[src/rtl/if_stage_pkg.sv]
// rtl/if_stage_pkg.sv - shared encodings and defaults for the instruction fetch stage
package if_stage_pkg;

  // Next-PC source select encodings
  typedef enum logic [1:0] {
    NPC_PC4 = 2'd0,
    NPC_BR  = 2'd1,
    NPC_J   = 2'd2,
    NPC_JR  = 2'd3
  } npc_sel_e;

  localparam logic [31:0] NOP              = 32'h0000_0000;
  localparam logic [31:0] PC_RESET_DEFAULT = 32'h0000_3000;
  localparam logic [31:0] PC_FLUSH_DEFAULT = 32'h0000_4180;

  // Force a byte address down to its enclosing word boundary
  function automatic logic [31:0] word_align(input logic [31:0] addr);
    return addr & ~32'h0000_0003;
  endfunction

endpackage

[src/rtl/if_stage_npc_mux.sv]
// rtl/if_stage_npc_mux.sv - 4:1 combinational next-PC selector
module npc_mux
  import if_stage_pkg::*;
(
  input  logic [1:0]  sel,
  input  logic [31:0] pc4,
  input  logic [31:0] br_target,
  input  logic [31:0] j_target,
  input  logic [31:0] jr_target,
  output logic [31:0] npc
);

  // Pick the next fetch address from the sequential or redirect sources
  always_comb begin
    npc = pc4;
    case (sel)
      NPC_PC4: npc = pc4;
      NPC_BR:  npc = br_target;
      NPC_J:   npc = j_target;
      NPC_JR:  npc = jr_target;
      default: npc = pc4;
    endcase
  end

endmodule

[src/rtl/if_stage.sv]
// rtl/if_stage.sv - instruction fetch stage: PC register, next-PC select and IF/ID latch
module if_stage
  import if_stage_pkg::*;
#(
  parameter logic [31:0] PC_RESET = PC_RESET_DEFAULT,
  parameter logic [31:0] PC_FLUSH = PC_FLUSH_DEFAULT
) (
  input  logic        clk,
  input  logic        reset,
  input  logic        stall,
  input  logic        flush,
  input  logic [1:0]  npc_sel,
  input  logic [31:0] br_target,
  input  logic [31:0] j_target,
  input  logic [31:0] jr_target,
  output logic [31:0] imem_addr,
  input  logic [31:0] imem_rdata,
  output logic [31:0] if_id_instr,
  output logic [31:0] if_id_pc4,
  output logic        if_id_valid,
  output logic        align_err,
  output logic [31:0] fetch_cnt
);

  logic [31:0] pc;
  logic [31:0] pc4;
  logic [31:0] npc;
  logic        npc_misaligned;

  // PC+4 wraps naturally at the top of the address space
  assign pc4            = pc + 32'd4;
  assign imem_addr      = pc;
  assign npc_misaligned = |npc[1:0];

  npc_mux u_npc_mux (
    .sel       (npc_sel),
    .pc4       (pc4),
    .br_target (br_target),
    .j_target  (j_target),
    .jr_target (jr_target),
    .npc       (npc)
  );

  // PC and IF/ID update with priority reset > flush > stall > fetch
  always_ff @(posedge clk) begin
    if (reset) begin
      pc          <= PC_RESET;
      if_id_instr <= NOP;
      if_id_pc4   <= 32'h0;
      if_id_valid <= 1'b0;
      align_err   <= 1'b0;
      fetch_cnt   <= 32'h0;
    end else if (flush) begin
      pc          <= PC_FLUSH;
      if_id_instr <= NOP;
      if_id_pc4   <= 32'h0;
      if_id_valid <= 1'b0;
    end else if (!stall) begin
      // The slot fetched this cycle is kept even on a redirect (delay slot)
      pc          <= word_align(npc);
      if_id_instr <= imem_rdata;
      if_id_pc4   <= pc4;
      if_id_valid <= 1'b1;
      fetch_cnt   <= fetch_cnt + 32'd1;
      if (npc_misaligned) begin
        align_err <= 1'b1;
      end
    end
  end

endmodule

[config.mk]
export PLATFORM = ihp-sg13g2
export DESIGN_NAME = if_stage
export DESIGN_NICKNAME = d
export VERILOG_FILES = /design/src/rtl/if_stage_pkg.sv /design/src/rtl/if_stage_npc_mux.sv /design/src/rtl/if_stage.sv
export SDC_FILE = /design/constraint.sdc
export NUM_CORES = 1
export LEC_CHECK = 0
export BUFFER_PORTS_ARGS = -buffer_cell sg13g2_buf_1
export CAP_MARGIN = 20
export CORE_ASPECT_RATIO = 0.9
export CORE_MARGIN = 20
export CORE_UTILIZATION = 49
export CTS_CLUSTER_DIAMETER = 200
export CTS_CLUSTER_SIZE = 6
export DETAILED_ROUTE_END_ITERATION = 10
export HOLD_SLACK_MARGIN = 0.03
export PLACE_DENSITY = 0.77
export RECOVER_POWER = 100
export SYNTH_ARGS = -nofsm -noshare
export SYNTH_HDL_FRONTEND = slang
export SYNTH_HIERARCHICAL = 1
export SYNTH_SLANG_ARGS = --single-unit
[constraint.sdc]
create_clock -name clk -period 2 [get_ports clk]
set_input_delay 0.2 -clock clk [delete_from_list [all_inputs] [get_ports clk]]
set_output_delay 0.2 -clock clk [all_outputs]
set_load 0.02 [all_outputs]
======== Word level (Yosys, flattened, before mapping) ========
Index checks and enable logic that the tools add are counted.
W data, S select, Z words.
operators by class
  add/sub/neg operators ................... 2
  equality and inequality tests ........... 4
  muxes and demuxes ....................... 3
  bitwise gates (word level) .............. 2
  reduce and logical (&&, ||, !) cells .... 5
operator list
  kind                     number
  $pmux W32 S4             1
  $add A32 B1 Y32 const B  1
  $add A32 B3 Y32 const B  1
  $mux W15                 2
  $eq A2 B2 Y1 const B     2
  $reduce_or A2 Y1         2
  $reduce_and A3 Y1        1
  $eq A2 B1 Y1 const B     1
  $logic_not A2 Y1         1
  $ne A2 B1 Y1 const B     1
  $not A1 Y1               2
  $reduce_and A2 Y1        1
word-level totals
  bits in registers ....................... 128
  input port bits ......................... 134
  output and inout port bits .............. 130

======== Longest topological paths before layout ========
Gate-level depths: netlist of the first run.
  word-level depth ........................ 4
  gate-level depth with buffers ........... 11
  gate-level depth less buffers ........... 8

======== Hierarchy ========
The synthesis of the first run kept the hierarchy.
by module, submodules not included
  module    times used  cells each  area an instance (um2)
  if_stage  1           684         11,352.7
  npc_mux   1           40          1,453.3

======== Worst setup path before layout of the first run ========
OpenSTA, ideal clock, no wires.
  path type ............................... reg2reg
  start ................................... reg pc[3] (netlist: imem_addr[3])
  end ..................................... reg pc[26] (netlist: imem_addr[26])
  library setup time ...................... 126 ps
  arrival ................................. 1,331 ps
  required time ........................... 1,874 ps
  path slack .............................. 543 ps
  stages on the path, launching flop included .. 12
  period minus slack after synthesis ...... 1,457 ps
  cells stage by stage .................... dfrbpq_1 > buf_4 > and4_1 > buf_2 > nand3_1 > buf_4 > nor4_2 > xnor2_1 > inv_1 > mux4_1 > nand2_1 > a21oi_1
between the ends
  word-level cells in the longest chain between the ends .. 2
RTL lines
  element                 line                    source
  from (decl)             if_stage.sv:25          logic [31:0] pc;
  from (signal assigned)  if_stage.sv:60          pc <= word_align(npc);
  $add A32 B3 Y32         if_stage.sv:31          assign pc4 = pc + 32'd4;
  named net pc4[26]       if_stage.sv:26          logic [31:0] pc4;
  $pmux W32 S4            if_stage_npc_mux.sv:16  case (sel)
  named net npc[26]       if_stage.sv:27          logic [31:0] npc;
The timed path passes the listed nets, and every way through them passes these cells.
A chain may end at the register's enable or synchronous reset.

======== Worst setup path in the final report of the first run ========
  start ................................... reg pc[3] (netlist: imem_addr[3])
  end ..................................... reg pc[24] (netlist: imem_addr[24])
Same word-level chain as after synthesis.

==> impl_metrics.toml, run 1 <==
[routing]
drt-total-wl_mm = 34.3
antenna_left = 0
drt_first_pass_iters = 4
vias = 6633
drt_iter0_markers = 485
vias_per_cell = 5.52
wl_per_cell_um = 28.6
drc = 0

[grt]
grt_pass1_vias = 6923
grt.total_usage_pct = 11.3
grt_max_degree = 17
grt_pass1_wl_mm = 51.5
overflow = 0
antenna_found_initial = 0

[sta]
clock_skew_ns = 0.0145
drv_slew = 0
period_minus_slack_ns = 1.83
setup_violations = 0
holdWs_ns = 0.106
worst_pin_slew_ns = 0.399
fin_setup_tns_ns = 0
finalHoldViolCount = 0
relSlewSlack_pct = 84.1
rsz0062_at_grt = "false"
fmax_mhz = 547
drv_fanout = 1
post-route-period-util_pct = 91.5

[setup_path]
worstPathArrival_ns = 2.07
start_kind = "register"
crit_family = "simple AND/OR/NAND/NOR gates"
critPathBufInv = 1
crit_fanout = 7
cp.required_ns = 2.24
critPathSlowestCell = "nand3_1"
cp-end-kind = "register"
max_stage_delay_ns = 0.36
crit_type = "register to register"
crit_chain = "and4_1, nand3_1, nor4_1, xnor2_1, inv_1, mux4_1, nand2_1, a21oi_1"

[pwr]
powerDensity_nw_per_um2 = 426
ir_worst_vdd_mv = 8.36
leakagePower_nw = 587

[finish]
fin_util_pct = 69.0
most-common-layout-cells = "330 x buf_1, 151 x nand2_1, 126 x dfrbpq_1, 126 x tiehi, 102 x a21oi_1"
final_common_cell = "buf_1"
synthToLayoutAreaGrowth_pct = 35.0
antenna-diode-count = 0
drive_above_1_share_pct = 4.41
fillers = 1219
final_nets = 1336

[clock_tree]
cts_resized = 0
clk_pin_slew_worst_paths_ns = 0.02
clkLatencyLatePin_ns = 0.37
cts_buffers = 49
cts_max_level = 5
tritoncts = "built"
clockRootBuffer = "buf_8"
cts.sinks = 126
cts_buffer_depth = 3

[die]
io-pin-count = 264
rows = 39
nWellTaps = 0
die-area_um2 = 40700
core_um2 = 25000
die_w_um = 210
start_util_pct = 51.1
dieHeight_um = 193

[status]
status = "finished, violations left"
violations = "fanout limit"

[job]
maxCapViolCount = 0

[placed_design]
gp_congestion = 0.616
portBuffers = 259
place_hpwl_mm = 26.7

[logic_synthesis]
ys_types = 31
synth_area_leaders = "dfrbpq_1 48%, mux4_1 9.5%, nand2_1 8.6%"
syn_inst = 724
ys_ff_latch = 126
ys_warn_count = 4
synth.top_cell.area_share_pct = 48.2
avgSynthCellArea_um2 = 17.7
synth_seq_area_share_pct = 48.2
yosysTopAreaCell = "dfrbpq_1"
synthesis.area_um2 = 12800

[worst_hold_path]
min_path_type = "input port to register"
-- registers in the layout (all words and copies together) (netlist names) --
name,cells
imem_addr,30
if_id_instr,32
if_id_valid,1
fetch_cnt,32
align_err,1
if_id_pc4,30
-- synth_stat cells --
| master | count |
|---|---|
| nor4_1 | 1 |
| nor2_1 | 34 |
| a21oi_2 | 1 |
| dfrbpq_1 | 126 |
| a21oi_1 | 102 |
| inv_1 | 27 |
| tielo | 1 |
| tiehi | 1 |
| buf_4 | 11 |
| or3_1 | 12 |
| and3_2 | 1 |
| nand2_1 | 151 |
| buf_2 | 10 |
| buf_1 | 38 |
| buf_8 | 1 |
| and2_1 | 9 |
| and3_1 | 5 |
| nor4_2 | 10 |
| nand3_1 | 23 |
| buf_16 | 5 |
| or2_1 | 2 |
| o21ai_1 | 39 |
| mux4_1 | 32 |
| xor2_1 | 21 |
| nor2_2 | 2 |
| nand2b_1 | 5 |
| and4_1 | 4 |
| xnor2_1 | 26 |
| nor3_2 | 2 |
| nor3_1 | 3 |
| nand4_1 | 19 |
-- final cells by class --
cell class,count,area [µm²],area share [%]
timing repair buffer,362,2920,16.9
sequential,126,6170,35.7
tie,132,958,5.54
clock inverter,2,10.9,0.0630
clock buffer,49,1500,8.70
multi-input combinational,504,5580,32.3
inverter,27,147,0.850
-- metal layers --
layer / part of all wire (%) / vias to the layer above / wire, µm / track usage, %
Metal1: - / 3439 / - / -
Metal2: 51 / 3007 / 17400 / 27.3
Metal3: 46 / 187 / 15800 / 18.4
Metal4: 3.5 / 0 / 1190 / 0.601
Metal5: 0 / - / 0 / 0
-- worst paths after layout --
kind                      from            end  slack, ns  depth (start not counted)
hold reg to reg    if_id_valid    if_id_valid       0.29                          2
hold / removal           reset   imem_addr[8]       0.11                          2
setup reg to reg  imem_addr[3]  imem_addr[24]       0.17                          8
setup / recovery  imem_addr[3]  imem_addr[24]       0.17                          8
-- power by group --
group	total (W)	switching, W	internal, W
clock	0.00334	0.000973	0.00237
combinational	0.000496	0.000276	0.000220
sequential	0.00353	0.0000373	0.00349
-- per-stage QoR --
stage	cell area, µm²	setup slack [ns]	power, W	instances
final	17300	0.171	0.00737	1202
after global routing	17300	0.0149	0.00757	1202
after CTS	17400	0.151	0.00739	1202
after detailed placement	15400	0.212	0.00400	1119
after global placement	15400	0.253	0.00399	1119
after floorplan	13700	0.543	0.00384	854
-- cells by family after synthesis --
group | share of synthesized area (%)
and+or+nand+nor | 19.5
AOI/OAI and AO/OA | 10.1
DFF | 48.2
buffers and inverters | 7.21
xor gates and xnor gates | 5.33
muxes | 9.52
other | 0.113
-- repair_timing --
| item | CTS | global route |
|---|---|---|
| endpoints found under the hold margin | 32 | 0 |
| setup buffers | 0 | 0 |
| hold buffers | 32 | 0 |
Power figures use the tool's default switching activity.
==> inputs of run 2 (changes only) <==
BUFFER_PORTS_ARGS = not set   (was -buffer_cell sg13g2_buf_1)
DONT_BUFFER_PORTS = 1   (was not set)
PLACE_DENSITY = 0.65   (was 0.77)
SKIP_CTS_REPAIR_TIMING = 1   (was not set)
==> impl_metrics.toml, run 2 (synthesized netlist as in run 1, its figures left out) <==
[finish]
drive_above_1_share_pct = 5.98
reg_top3 = "fetch_cnt (32), if_id_instr (32)"
multi_input_area_um2 = 5600
antenna-diode-count = 0
fillers = 1234
fin_area_um2 = 15500
final_common_cell = "nand2_1"
regArea_um2 = 6170
most-common-layout-cells = "151 x nand2_1, 126 x dfrbpq_1, 126 x tiehi"
layout.cells.non_filler = 937
final_nets = 1071
synthToLayoutAreaGrowth_pct = 21.2
fin_util_pct = 62.0

[sta]
setup_violations = 0
drv_slew = 0
finalHoldViolCount = 0
clock_skew_ns = 0.00744
rsz0062_at_grt = "false"
fmax_mhz = 552
worst_pin_slew_ns = 0.693
fin_setup_tns_ns = 0
period_minus_slack_ns = 1.81
drv_fanout = 5
relSlewSlack_pct = 72.4
post-route-period-util_pct = 90.7

[routing]
routed-wl-metal4_um = 683
drt_first_pass_iters = 4
antenna_left = 0
wl_per_cell_um = 35.0
drc = 0
wl_metal2_mm = 17.6
drt-total-wl_mm = 32.8
vias = 5792
drt_iter0_markers = 382
wl_metal3_mm = 14.5
vias_per_cell = 6.18

[clock_tree]
clkLatencyLatePin_ns = 0.37
cts_max_level = 5
clk_pin_slew_worst_paths_ns = 0.03
tritoncts = "built"
cts.sinks = 126
cts_buffer_depth = 3
cts_buffers = 49
clockRootBuffer = "buf_8"

[worst_hold_path]
hold_path_depth = 2
min_path_type = "input port to register"
hold_end = "imem_addr[14]"
hold_start = "stall"

[die]
die_w_um = 210
io-pin-count = 264
start_util_pct = 51.1
rows = 39
die-area_um2 = 40700
core_um2 = 25000
dieHeight_um = 193
nWellTaps = 0

[placed_design]
portBuffers = 0
placed_cell_area_um2 = 13400
gp_congestion = 0.602
dp.cells = 840
place_hpwl_mm = 23.6

[grt]
grt_pass1_wl_mm = 44.2
grt_pass1_vias = 5682
overflow = 0
grt.total_usage_pct = 9.82
antenna_found_initial = 0
grt_max_degree = 87

[setup_path]
cp-end-kind = "register"
crit_fanout = 6
rr_endpoint = "imem_addr[25]"
cp.required_ns = 2.24
start_kind = "register"
r2r_cells = 9
rrSetupSlack_ns = 0.19
worstPathArrival_ns = 2.05
r2r-start = "imem_addr[4]"
crit_type = "register to register"

[job]
maxCapViolCount = 0

[pwr]
ir_worst_vdd_mv = 9.12
powerDensity_nw_per_um2 = 468
power_w = 0.00726
leakagePower_nw = 697

[status]
status = "finished, violations left"
violations = "fanout limit"
-- run 2: cell count changes in the layout (fill, tap and decap cells not counted), sizes merged --
cell | before | now
buf | 379 | 100
dlygate4sd3 | 32 | 46
-- run 2: worst max-delay path, cell delays in order, from the launching register on --
cell and delay (ns):
dfrbpq_1 0.24, and4_1 0.29, nand3_1 0.27, buf_4 0.17, nor4_1 0.22, xnor2_1 0.16, inv_1 0.05, mux4_1 0.18
nand2_1 0.04, a21oi_1 0.06
-- run 2: final cells by class --
class | instances | area share, %
inverters | 27 | 0.947
clock inverters | 2 | 0.0702
tie cells | 132 | 6.17
flip-flops and latches | 126 | 39.8
clock buffers | 49 | 9.69
multi-input cells | 504 | 36.1
repair buffers | 97 | 7.28
-- run 2: where the power goes --
part           total (W)  internal (W)  switching (W)
sequential       0.00357       0.00349      0.0000751
clock            0.00334       0.00237       0.000970
combinational   0.000353      0.000171       0.000181
-- run 2: worst max-delay path by stage --
stage	startpoint	endpoint	slack, ns	cells past startpoint
after CTS	imem_addr[4]	imem_addr[25]	0.23	9
final	imem_addr[4]	imem_addr[25]	0.19	9
after floorplan	imem_addr[3]	imem_addr[26]	0.54	11
after global routing	imem_addr[4]	imem_addr[25]	0.03	9
after global placement	imem_addr[13]	imem_addr[31]	0.30	8
after detailed placement	imem_addr[4]	imem_addr[25]	0.25	9
-- run 2: metal layers --
| layer | vias to the layer above | GRT usage, % | part of all wire [%] |
|---|---|---|---|
| Metal1 | 2920 | - | - |
| Metal2 | 2757 | 25.0 | 54 |
| Metal3 | 115 | 15.5 | 44 |
| Metal4 | 0 | 0 | 2.1 |
| Metal5 | - | 0 | 0 |
-- run 2: metrics by stage --
step	worst slack [ns]	hold WS, ns
final	0.187	0.0153
after global routing	0.0321	0.0322
after CTS	0.235	-0.119
after detailed placement	0.254	0.277
after global placement	0.300	0.275
after floorplan	0.543	0.308
==> inputs of run 3 (changes only) <==
ABC_CLOCK_PERIOD_IN_PS = 2000   (was not set)
CELL_PAD_IN_SITES_DETAIL_PLACEMENT = 2   (was not set)
CELL_PAD_IN_SITES_GLOBAL_PLACEMENT = 2   (was not set)
CORE_UTILIZATION = 43   (was 49)
PLACE_DENSITY = 0.86   (was 0.65)
==> impl_metrics.toml, run 3 (synthesized netlist as in run 1, its figures left out) <==
[finish]
synthToLayoutAreaGrowth_pct = 20.1
antenna-diode-count = 0
final_nets = 1064
final_common_cell = "nand2_1"
fillers = 1718
regArea_um2 = 6170
multi_input_area_um2 = 5610
reg_top3 = "fetch_cnt (32), if_id_instr (32)"
most-common-layout-cells = "151 x nand2_1, 126 x dfrbpq_1, 126 x tiehi"
drive_above_1_share_pct = 6.24

[worst_hold_path]
min_path_type = "input port to register"

[routing]
wl_metal3_mm = 15.0
vias = 5955
antenna_left = 0
routed-wl-metal4_um = 897
topRoutingLayerUsed = "Metal4"
drt-total-wl_mm = 37.5
drt_iter0_markers = 272
wl_per_cell_um = 40.3
drt_first_pass_iters = 4
wl_metal2_mm = 21.6
drc = 0
vias_per_cell = 6.40

[grt]
grt_pass1_wl_mm = 51.8
grt_max_degree = 87
overflow = 0
grt_pass1_vias = 6129
antenna_found_initial = 0
grt.total_usage_pct = 10.4

[die]
core_um2 = 28800
nWellTaps = 0
start_util_pct = 44.5
io-pin-count = 264
die-area_um2 = 45200
die_w_um = 222
dieHeight_um = 204
rows = 42

[clock_tree]
cts_max_level = 5
clk_pin_slew_worst_paths_ns = 0.02
cts_buffer_depth = 3
cts.sinks = 126
clkLatencyLatePin_ns = 0.37
clockRootBuffer = "buf_8"
cts_buffers = 49
tritoncts = "built"

[sta]
finalHoldViolCount = 9
setup_violations = 0
relSlewSlack_pct = 69.8
clock_skew_ns = 0.00561
period_minus_slack_ns = 1.82
holdWs_ns = -0.0313
drv_fanout = 3
rsz0062_at_grt = "false"
worst_pin_slew_ns = 0.757
post-route-period-util_pct = 91.0
drv_slew = 0
fin_setup_tns_ns = 0
fmax_mhz = 549

[setup_path]
crit_fanout = 5
worstPathArrival_ns = 2.06
start_kind = "register"
max_stage_delay_ns = 0.30
cp.required_ns = 2.24
crit_chain = "nand3_1, buf_1, nor4_1, and4_1, xnor2_1, inv_1, mux4_1, nand2_1, a21oi_1"
critPathBufInv = 2
crit_type = "register to register"
cp-end-kind = "register"
critPathSlowestCell = "dfrbpq_1"
crit_family = "simple AND/OR/NAND/NOR gates"

[pwr]
leakagePower_nw = 915
powerDensity_nw_per_um2 = 472
ir_worst_vdd_mv = 5.49

[status]
violations = "hold timing, fanout limit"
status = "finished, violations left"

[job]
maxCapViolCount = 0

[placed_design]
gp_congestion = 0.598
place_hpwl_mm = 27.6
portBuffers = 0
[run 3: cell types whose count changed in the layout (fill, tap and decap cells not counted), sizes merged]
cell,change
buf,+3
dlygate4sd3,-10
[run 3: through the flow]
step	area [µm²]	instances	total power, W	setup slack, ns	utilization (%)
detailed placement	13400	843	0.00387	0.240	46.4
global route	15400	930	0.00745	0.0384	53.4
floorplan	13700	854	0.00384	0.543	-
global placement	13400	843	0.00385	0.299	46.4
finish	15400	930	0.00726	0.180	53.4
CTS	14900	894	0.00721	0.178	51.7
[run 3: layout make-up]
cell class,count,area share (%)
clock buffers,49,9.78
clock inverters,2,0.0708
inverters,27,0.955
multi-input cells,504,36.5
flip-flops and latches,126,40.1
tie cells,132,6.23
repair buffers,90,6.39
[run 3: worst paths after layout]
kind / start / cells after the start / end / slack (ns)
worst max-delay path: imem_addr[8] / 9 / imem_addr[21] / 0.18
worst min-delay path: stall / 1 / if_id_valid / -0.03
worst max register to register: imem_addr[8] / 9 / imem_addr[21] / 0.18
worst min register to register: imem_addr[6] / 2 / imem_addr[6] / 0.35
[run 3: routing by layer]
layer	up-vias	GRT usage [%]
Metal5	-	0
Metal2	2951	27.6
Metal3	102	15.2
Metal4	0	0.0674
Metal1	2902	-
[run 3: where the power goes]
group | internal (W) | switching [W]
Clock | 0.00237 | 0.000979
Sequential | 0.00349 | 0.0000763
Combinational | 0.000161 | 0.000185
